`config.mk`:
```
export PLATFORM = ihp-sg13g2
export DESIGN_NAME = fetch_sequencer_flat
export DESIGN_NICKNAME = d
export VERILOG_FILES = /design/src/rtl/cpu_types_pkg.sv /design/src/rtl/instruction_fetch_if.sv /design/src/rtl/fetch_sequencer_pc_select.sv /design/src/rtl/fetch_sequencer.sv /design/src/flat_wrapper.sv
export SDC_FILE = /design/constraint.sdc
export NUM_CORES = 1
export LEC_CHECK = 0
export ABC_AREA = 1
export BUFFER_PORTS_ARGS = -buffer_cell sg13g2_buf_4
export CAP_MARGIN = 20
export CELL_PAD_IN_SITES_DETAIL_PLACEMENT = 1
export CELL_PAD_IN_SITES_GLOBAL_PLACEMENT = 2
export CORE_MARGIN = 25
export CORE_UTILIZATION = 32
export DETAILED_ROUTE_END_ITERATION = 8
export GPL_ROUTABILITY_DRIVEN = 0
export GPL_TIMING_DRIVEN = 0
export HOLD_SLACK_MARGIN = 0.02
export PLACE_DENSITY = 0.92
export SYNTH_ARGS = -nofsm -noshare
export SYNTH_HDL_FRONTEND = slang
export SYNTH_SLANG_ARGS = --single-unit
```
`constraint.sdc`:
```
create_clock -name CLK -period 8.4 [get_ports CLK]
set_input_delay 1.68 -clock CLK [delete_from_list [all_inputs] [get_ports CLK]]
set_output_delay 1.68 -clock CLK [all_outputs]
set_load 0.01 [all_outputs]
```
`src/rtl/cpu_types_pkg.sv`:
```
// Shared CPU types: machine word, fetch FSM states and the redirect-select encoding.
package cpu_types_pkg;

    typedef logic [31:0] word_t;

    typedef enum logic [1:0] {
        RUN        = 2'b00,
        REDIR_PEND = 2'b01,
        HALTED     = 2'b10
    } fetch_state_t;

    typedef enum logic [1:0] {
        PCSEL_SEQ = 2'b00,
        PCSEL_J   = 2'b01,
        PCSEL_JR  = 2'b10,
        PCSEL_BR  = 2'b11
    } pcsel_t;

    // Word-aligns a redirect target when enabled.
    function automatic word_t align_target(input word_t target, input logic en);
        align_target = en ? {target[31:2], 2'b00} : target;
    endfunction

endpackage

```
`src/rtl/instruction_fetch_if.sv`:
```
// Fetch-side bundle between the fetch sequencer, hazard/branch logic and the icache.
interface instruction_fetch_if;
    import cpu_types_pkg::*;

    logic   ihit;
    logic   dhit;
    logic   load_use;
    logic   halt;
    pcsel_t jump_sig;
    word_t  jump_add;
    word_t  jump_jr;
    word_t  branch_addr;
    word_t  imemload;
    logic   imemREN;
    word_t  imemaddr;
    word_t  PC;
    word_t  pp4;
    word_t  instruction;
    logic   ifid_en;
    logic   flush;

    modport iftch (
        input  ihit, dhit, load_use, halt, jump_sig,
        input  jump_add, jump_jr, branch_addr, imemload,
        output imemREN, imemaddr, PC, pp4, instruction, ifid_en, flush
    );

    modport env (
        output ihit, dhit, load_use, halt, jump_sig,
        output jump_add, jump_jr, branch_addr, imemload,
        input  imemREN, imemaddr, PC, pp4, instruction, ifid_en, flush
    );

endinterface

```
`src/rtl/fetch_sequencer_pc_select.sv`:
```
// Redirect target mux: decodes jump_sig, aligns the target and lets a buffered redirect win.
module pc_select
    import cpu_types_pkg::*;
#(
    parameter int unsigned ALIGN_MASK = 1
) (
    input  pcsel_t jump_sig,
    input  word_t  jump_add,
    input  word_t  jump_jr,
    input  word_t  branch_addr,
    input  logic   pend_vld,
    input  word_t  pend_addr,
    output logic   live_redir,
    output word_t  live_target,
    output word_t  target
);

    word_t raw_target;

    always_comb begin
        raw_target = '0;
        unique case (jump_sig)
            PCSEL_J:   raw_target = jump_add;
            PCSEL_JR:  raw_target = jump_jr;
            PCSEL_BR:  raw_target = branch_addr;
            default:   raw_target = '0;
        endcase
    end

    assign live_redir  = (jump_sig != PCSEL_SEQ);
    assign live_target = align_target(raw_target, ALIGN_MASK != 0);
    // Pending entries were aligned when captured.
    assign target      = pend_vld ? pend_addr : live_target;

endmodule

```
`src/rtl/fetch_sequencer.sv`:
```
// Program counter owner: next-PC sequencing, stall/miss hold, redirect buffering and IF/ID control.
module fetch_sequencer
    import cpu_types_pkg::*;
#(
    parameter word_t       PC_INIT    = 32'h0000_0000,
    parameter int unsigned ALIGN_MASK = 1
) (
    input logic                 CLK,
    input logic                 nRST,
    instruction_fetch_if.iftch  fif
);

    fetch_state_t state, next_state;
    word_t        pc_r, pp4_r, pend_r;
    word_t        next_pc, live_target, target;
    logic         live_redir, pend_vld;
    logic         acc, fetch_ok, halt_req;
    logic         pc_ld, pend_ld, pend_clr;

    assign pend_vld = (state == REDIR_PEND);
    // Gating with nRST keeps the combinational IF/ID controls quiet while held in reset.
    assign halt_req = nRST & fif.halt;
    assign fetch_ok = nRST & fif.ihit & ~fif.dhit;
    assign acc      = fetch_ok & ~fif.load_use & (state != HALTED);

    pc_select #(.ALIGN_MASK(ALIGN_MASK)) u_pc_select (
        .jump_sig    (fif.jump_sig),
        .jump_add    (fif.jump_add),
        .jump_jr     (fif.jump_jr),
        .branch_addr (fif.branch_addr),
        .pend_vld    (pend_vld),
        .pend_addr   (pend_r),
        .live_redir  (live_redir),
        .live_target (live_target),
        .target      (target)
    );

    always_ff @(posedge CLK or negedge nRST) begin
        if (!nRST) state <= RUN;
        else       state <= next_state;
    end

    always_comb begin
        next_state = state;
        unique case (state)
            RUN: begin
                if (halt_req)               next_state = HALTED;
                else if (!acc && live_redir) next_state = REDIR_PEND;
            end
            REDIR_PEND: begin
                if (halt_req)      next_state = HALTED;
                else if (fetch_ok) next_state = RUN;
            end
            HALTED:  next_state = HALTED;
            default: next_state = RUN;
        endcase
    end

    always_comb begin
        fif.ifid_en     = 1'b0;
        fif.flush       = 1'b0;
        fif.instruction = '0;
        pc_ld           = 1'b0;
        pend_ld         = 1'b0;
        pend_clr        = 1'b0;
        unique case (state)
            RUN: begin
                if (halt_req) begin
                    fif.flush = 1'b1;
                end else if (acc) begin
                    fif.ifid_en     = 1'b1;
                    fif.instruction = fif.imemload;
                    fif.flush       = live_redir;
                    pc_ld           = 1'b1;
                end else if (live_redir) begin
                    pend_ld = 1'b1;
                end
            end
            REDIR_PEND: begin
                // The fetch that was in flight belongs to the wrong path.
                if (halt_req) begin
                    fif.flush = 1'b1;
                    pend_clr  = 1'b1;
                end else if (fetch_ok) begin
                    fif.flush = 1'b1;
                    pc_ld     = 1'b1;
                    pend_clr  = 1'b1;
                end else if (live_redir) begin
                    pend_ld = 1'b1;
                end
            end
            HALTED: begin
                fif.flush = 1'b1;
            end
            default: ;
        endcase
    end

    assign next_pc = (pend_vld || live_redir) ? target : pc_r + 32'd4;

    always_ff @(posedge CLK or negedge nRST) begin
        if (!nRST) begin
            pc_r   <= PC_INIT;
            pp4_r  <= PC_INIT + 32'd4;
            pend_r <= '0;
        end else begin
            if (pc_ld) begin
                pc_r  <= next_pc;
                pp4_r <= next_pc + 32'd4;
            end
            if (pend_clr)     pend_r <= '0;
            else if (pend_ld) pend_r <= live_target;
        end
    end

    assign fif.imemREN  = (state != HALTED);
    assign fif.imemaddr = pc_r;
    assign fif.PC       = pc_r;
    assign fif.pp4      = pp4_r;

endmodule

```
`src/flat_wrapper.sv`:
```
// flat-port wrapper written by rule: the top's interface ports become plain ports
module fetch_sequencer_flat import cpu_types_pkg::*;
#(
    parameter word_t       PC_INIT    = 32'h0000_0000,
    parameter int unsigned ALIGN_MASK = 1
)
  (CLK, nRST, fif_ihit, fif_dhit, fif_load_use, fif_halt, fif_jump_sig, fif_jump_add, fif_jump_jr, fif_branch_addr, fif_imemload, fif_imemREN, fif_imemaddr, fif_PC, fif_pp4, fif_instruction, fif_ifid_en, fif_flush);
  instruction_fetch_if fif_i ();
  input logic CLK;
  input logic nRST;
  input wire logic [$bits(fif_i.ihit)-1:0] fif_ihit;
  input wire logic [$bits(fif_i.dhit)-1:0] fif_dhit;
  input wire logic [$bits(fif_i.load_use)-1:0] fif_load_use;
  input wire logic [$bits(fif_i.halt)-1:0] fif_halt;
  input wire logic [$bits(fif_i.jump_sig)-1:0] fif_jump_sig;
  input wire logic [$bits(fif_i.jump_add)-1:0] fif_jump_add;
  input wire logic [$bits(fif_i.jump_jr)-1:0] fif_jump_jr;
  input wire logic [$bits(fif_i.branch_addr)-1:0] fif_branch_addr;
  input wire logic [$bits(fif_i.imemload)-1:0] fif_imemload;
  output wire logic [$bits(fif_i.imemREN)-1:0] fif_imemREN;
  output wire logic [$bits(fif_i.imemaddr)-1:0] fif_imemaddr;
  output wire logic [$bits(fif_i.PC)-1:0] fif_PC;
  output wire logic [$bits(fif_i.pp4)-1:0] fif_pp4;
  output wire logic [$bits(fif_i.instruction)-1:0] fif_instruction;
  output wire logic [$bits(fif_i.ifid_en)-1:0] fif_ifid_en;
  output wire logic [$bits(fif_i.flush)-1:0] fif_flush;
  assign fif_i.ihit = fif_ihit;
  assign fif_i.dhit = fif_dhit;
  assign fif_i.load_use = fif_load_use;
  assign fif_i.halt = fif_halt;
  assign fif_i.jump_sig = fif_jump_sig;
  assign fif_i.jump_add = fif_jump_add;
  assign fif_i.jump_jr = fif_jump_jr;
  assign fif_i.branch_addr = fif_branch_addr;
  assign fif_i.imemload = fif_imemload;
  assign fif_imemREN = fif_i.imemREN;
  assign fif_imemaddr = fif_i.imemaddr;
  assign fif_PC = fif_i.PC;
  assign fif_pp4 = fif_i.pp4;
  assign fif_instruction = fif_i.instruction;
  assign fif_ifid_en = fif_i.ifid_en;
  assign fif_flush = fif_i.flush;
  fetch_sequencer #(.PC_INIT(PC_INIT), .ALIGN_MASK(ALIGN_MASK)) u_core (.CLK(CLK), .nRST(nRST), .fif(fif_i));
endmodule
```
==> results_dict.tcl, run 1 <==
set metrics [dict create \
    grt_max_degree 17 \
    preCtsSetupSlack_ns 3.04 \
    setup.worst_path.start_class "primary input" \
    io_pins 267 \
    grt-ovfl-total 0 \
    fin_cells 1170 \
    vias 6684 \
    synth-seq-area-share 0.413 \
    rsz0062_at_grt "no" \
    setup_viol 0 \
    clkTransAtPathRegs_ns 0.03 \
    criticalPathCategory "in -> out" \
    leakage_nw 1100 \
    synth.avg_cell_area_sq_um 13.1 \
    ys_ff_latch 92 \
    critical_path_peak_fanout 8 \
    cts.sinks 92 \
    dpl.cell_count 1149 \
    fmax_mhz 192 \
    power.density_mw_per_mm2 71.5 \
    crit_buf_inv 9 \
    tritoncts "done" \
    multi_input_area_sq_mm 0.00526 \
    die_area_sq_mm 0.0551 \
    cts_resized 0 \
    core_area_sq_mm 0.0334 \
    routedWlPerCell_um 33.2 \
    start_util 0.327 \
    h-tree-depth 4 \
    finalHoldViolations 0 \
    final_layout_size_suffix_gt1_frac 0.249 \
    nFillCells 2419 \
    cp_top_family "buffers and inverters" \
    endpoint_kind "output port" \
    cp.arrival_ns 3.53 \
    status "finished with violations" \
    crit_path_cell_trace "buf_4, buf_1, buf_1, buf_1, nand3b_1, buf_1, nor3_1, buf_1, buf_1, buf_1, and3_1, buf_4" \
    synth_cells 833 \
    dp_hpwl_mm 33.1 \
    tapCellCount 0 \
    cts_root_buffer "buf_8" \
    cts_setup_buffers 0 \
    io_buffers 252 \
    drtIter0Drc 266 \
    finalCritPeriodShare 0.621 \
    synth.cell_area_sq_mm 0.0109 \
    grt_pass1_vias 7307 \
    cts_buffer_depth 2 \
    die_y_um 235 \
    area_delta_synth_final_pct 44.9 \
    setup_slack_ns 3.19 \
    n_antenna_cell 0 \
    drv_fanout 1 \
    nets 1304 \
    clock_latency_ns 0.31 \
    maxSlewHeadroom 0.882 \
    utilization 0.474 \
    finalCriticalPeriod_ns 5.21 \
    antenna_found_initial 0 \
    drc 0 \
    via_per_inst 5.71 \
    yosysUniqueCellTypes 32 \
    required_ns 6.72 \
    hold_buffers 0 \
    die_w_um 235 \
    r2r-start "u_core.state[1]" \
    holdWs_ns 0.296 \
    ir_drop_uv 1590 \
    slowest_stage "buf_1" \
    maxCapViolations 0 \
    num_rows 48 \
    min_from "u_core.fif.pp4[21]" \
    dr.pass1.iters 4 \
    setup-tns-final_ns 0 \
    cts_buffers 17 \
    tightest_slew_ns 0.296 \
    drt_wl_total_mm 38.9 \
    seq_area_sq_mm 0.00451 \
    slew_viol_final 0 \
    hold_class "reg -> reg" \
    yosys_warnings 1 \
    slowest_delay_ns 0.27 \
    grt_usage 0.0930 \
    cpMostUsedCell "buf_1" \
    final_antenna_net_count 0 \
    crit_start "nRST" \
    clock_skew_ns 0.0140 \
    grt_pass1_wl_mm 56.4 \
    violations "fanout limit" \
]
-- tightest hold or removal path, stage by stage, from the launching register on --
cell and delay, ns:
dfrbpq_1 0.18, nand2_1 0.04, o21ai_1 0.04
-- stage by stage --
| step | cell area [sq um] | power, mW |
|---|---|---|
| 2_1_floorplan | 10900 | 0.648 |
| 3_3_place_gp | 14600 | 0.702 |
| 3_5_place_dp | 15000 | 0.708 |
| 4_1_cts | 15800 | 1.14 |
| 5_1_grt | 15800 | 1.16 |
| 6_report | 15800 | 1.13 |
-- cell usage after synthesis (all sizes together) --
master | n | area, sq um
a21o | 2 | 25.4
a21oi | 76 | 700
a221oi | 20 | 290
a22oi | 2 | 21.7
and2 | 3 | 27.2
and3 | 34 | 432
buf | 82 | 651
dfrbpq | 92 | 4510
inv | 88 | 486
mux2 | 3 | 54.4
nand2 | 128 | 947
nand2b | 7 | 63.5
nand3 | 77 | 699
nand3b | 3 | 38.1
nand4 | 6 | 65.3
nor2 | 66 | 494
nor2b | 33 | 299
nor3 | 24 | 261
o21ai | 74 | 671
or2 | 1 | 9.07
tielo | 1 | 7.26
xnor2 | 9 | 131
xor2 | 2 | 29.0
-- layer usage --
metal | part of all wire | track usage | wire length [um]
Metal3 | 0.45 | 0.148 | 17300
Metal2 | 0.54 | 0.232 | 21000
Metal4 | 0.014 | 0 | 532
Metal5 | 0 | 0 | 0
-- cell usage in the layout (no fill, tap or decap), types with 5 or more instances in the layout --
cell type,count
nor3_2,6
nor2_1,62
inv_1,90
buf_16,17
buf_1,138
nand4_1,6
nand2_2,5
nand2b_1,7
a21oi_1,74
nor3_1,18
nand2_1,123
and3_1,34
dfrbpq_1,92
nand3_1,77
xnor2_1,9
a221oi_1,20
tielo,6
o21ai_1,74
nor2b_1,33
buf_4,252
-- state kept, by name, indices dropped and copies added, names as in the netlist --
signal          cells
u_core.fif.PC      30
u_core.fif.pp4     30
u_core.pend_r      30
u_core.state        2
-- where the power goes --
part | total (mW) | switching [mW] | internal [mW]
clock network | 0.427 | 0.139 | 0.287
logic | 0.105 | 0.0533 | 0.0516
registers | 0.598 | 0.00319 | 0.595
total | 1.13 | 0.196 | 0.933
-- kinds of logic after synthesis --
family          after synthesis  synth area share
flops                        92             0.413
mux                           3           0.00499
compound gates              174             0.157
other cells                   1          0.000665
buf+inv                     170             0.104
simple gates                382             0.306
xor+xnor                     11            0.0146
-- layout make-up --
class,instances,share of cell area
clock inverters,4,0.00138
flip-flops and latches,92,0.285
plain buffers,82,0.0412
tie cells,6,0.00276
clock buffers,17,0.0474
repair buffers,311,0.259
inverters,88,0.0308
multi-input cells,570,0.333
-- final timing paths --
check	cells past startpoint	end	slack, ns
worst max-delay path	12	fif_instruction[23]	3.19
worst min-delay path	2	u_core.fif.pp4[21]	0.30
worst max register to register	22	u_core.fif.pp4[31]	4.77
worst min register to register	2	u_core.fif.pp4[21]	0.30
max in group asynchronous	4	u_core.pend_r[19]	6.04
min in group asynchronous	2	u_core.fif.pp4[4]	1.75
(Power assumes the default switching activity.)
==> run 2, diff against run 1 <==
--- a/config.mk
+++ b/config.mk
@@ -11,12 +11,12 @@
 export CELL_PAD_IN_SITES_DETAIL_PLACEMENT = 1
 export CELL_PAD_IN_SITES_GLOBAL_PLACEMENT = 2
 export CORE_MARGIN = 25
-export CORE_UTILIZATION = 32
+export CORE_UTILIZATION = 29
 export DETAILED_ROUTE_END_ITERATION = 8
 export GPL_ROUTABILITY_DRIVEN = 0
 export GPL_TIMING_DRIVEN = 0
 export HOLD_SLACK_MARGIN = 0.02
-export PLACE_DENSITY = 0.92
+export PLACE_DENSITY = 0.84
 export SYNTH_ARGS = -nofsm -noshare
 export SYNTH_HDL_FRONTEND = slang
 export SYNTH_SLANG_ARGS = --single-unit
==> constraint.sdc (replaced) <==
create_clock -name CLK -period 5.5 [get_ports CLK]
set_input_delay 1.1 -clock CLK [delete_from_list [all_inputs] [get_ports CLK]]
set_output_delay 1.1 -clock CLK [all_outputs]
set_load 0.01 [all_outputs]
==> run 2 against run 1 <==
- final area about the same
- clock power up 53%
- clock skew down 0.0085 ns
- largest cell class unchanged
- critical endpoint is now u_core.fif.pp4[30]
- highest routed layer unchanged
- the flow still finishes with violations (fanout limit)
==> results_dict.tcl, run 2 (synthesis gave the netlist of run 1 again) <==
set metrics [dict create \
    n_antenna_cell 0 \
    io_pins 267 \
    setup_viol 0 \
    antenna_found_initial 0 \
    slowest_delay_ns 0.25 \
    critical_path_peak_fanout 8 \
    grt_usage 0.0863 \
    dpl.cell_count 1150 \
    cpMostUsedCell "nand3_1" \
    clock_latency_ns 0.30 \
    ir_drop_uv 3500 \
    finalHoldViolations 0 \
    final_layout_size_suffix_gt1_frac 0.249 \
    wl_metal2_mm 20.7 \
    fin_cells 1171 \
    hold_class "reg -> reg" \
    finalCriticalPeriod_ns 4.48 \
    cts.sinks 92 \
    wl_metal3_mm 17.8 \
    die_y_um 244 \
    slowest_stage "nand3_1" \
    layout_common_cells "buf_4 (252), buf_1 (139), nand2_1 (123)" \
    nets 1305 \
    die_area_sq_mm 0.0595 \
    die_w_um 244 \
    grt-ovfl-total 0 \
    tritoncts "done" \
    endpoint_kind "flip-flop" \
    clkTransAtPathRegs_ns 0.03 \
    crit_buf_inv 5 \
    leakage_nw 1300 \
    criticalPathCategory "in -> reg" \
    h-tree-depth 4 \
    fmax_mhz 223 \
    routedWlPerCell_um 33.3 \
    cts_buffers 17 \
    tightest_slew_ns 0.319 \
    maxSlewHeadroom 0.873 \
    cts_buffer_depth 2 \
    cp.arrival_ns 4.66 \
    status "finished with violations" \
    violations "fanout limit" \
    drtIter0Drc 256 \
    dr.pass1.iters 4 \
    final_common_cell "buf_4" \
    grt_pass1_wl_mm 56.5 \
    finalCritPeriodShare 0.814 \
    cts_resized 0 \
    io_buffers 252 \
    vias 6650 \
    power_mw 1.73 \
    cts_setup_buffers 0 \
    maxCapViolations 0 \
    clock_skew_ns 0.00550 \
    drt_wl_total_mm 39.0 \
    nFillCells 2664 \
    final_antenna_net_count 0 \
    grt_pass1_vias 7226 \
    drv_fanout 1 \
    wl_metal4_um 514 \
    via_per_inst 5.68 \
    slew_viol_final 0 \
    setup.worst_path.start_class "primary input" \
    tapCellCount 0 \
    required_ns 5.68 \
    dp_hpwl_mm 33.8 \
    num_rows 50 \
    drc 0 \
    setup-tns-final_ns 0 \
    cts_root_buffer "buf_8" \
    power.density_mw_per_mm2 109 \
    cp_top_family "simple AND/OR/NAND/NOR gates" \
    hold_buffers 0 \
    grt_max_degree 17 \
    rsz0062_at_grt "no" \
    core_area_sq_mm 0.0366 \
    start_util 0.298 \
    area_delta_synth_final_pct 44.9 \
]
run 2: cell types whose count changed in the layout (fill, tap and decap cells not counted):
cell / before / now
buf_1: 138 / 139
run 2: per-stage QoR:
step                hold slack (ns)  cell area (sq um)  setup WS [ns]   util
floorplan                     0.278              10900           1.82      -
global placement              0.284              14600           1.16  0.399
detailed placement            0.285              15000          0.688  0.411
CTS                           0.301              15800          0.999  0.432
global route                  0.313              15800          0.587  0.432
finish                        0.300              15800           1.02  0.432
run 2: metal layers:
layer   part of all wire  up-vias  GRT usage
Metal1                 -     3488          -
Metal2              0.53     3094      0.210
Metal3              0.46       68      0.142
Metal4             0.013        0   0.000147
Metal5                 0        -          0
run 2: final cells by class:
type	count	area, sq um	share of cell area
tie cells	6	43.5	0.00275
multi-input cells	570	5260	0.333
plain buffers	82	651	0.0412
flip-flops and latches	92	4510	0.285
repair buffers	312	4090	0.259
inverters	88	486	0.0308
clock inverters	4	21.8	0.00138
clock buffers	17	749	0.0474
run 2: report_power, final:
part	total, mW	switching [mW]	internal, mW
clock	0.653	0.214	0.437
combinational	0.160	0.0805	0.0790
sequential	0.913	0.00495	0.908
total	1.73	0.300	1.42
run 2: path summary, 6_finish.rpt:
| kind | depth (start not counted) | start | endpoint | slack, ns |
|---|---|---|---|---|
| min in group asynchronous | 2 | nRST | u_core.pend_r[29] | 1.26 |
| min | 2 | u_core.fif.pp4[27] | u_core.fif.pp4[27] | 0.30 |
| max reg2reg | 21 | u_core.state[1] | u_core.fif.pp4[30] | 1.88 |
| min reg2reg | 2 | u_core.fif.pp4[27] | u_core.fif.pp4[27] | 0.30 |
| max in group asynchronous | 4 | nRST | u_core.pend_r[31] | 3.64 |
| max | 25 | fif_jump_sig[1] | u_core.fif.pp4[30] | 1.02 |
run 2: tightest hold or removal path: stages, from the launching register on:
cell and delay [ns]:
dfrbpq_1 0.18, inv_1 0.03, o21ai_1 0.05
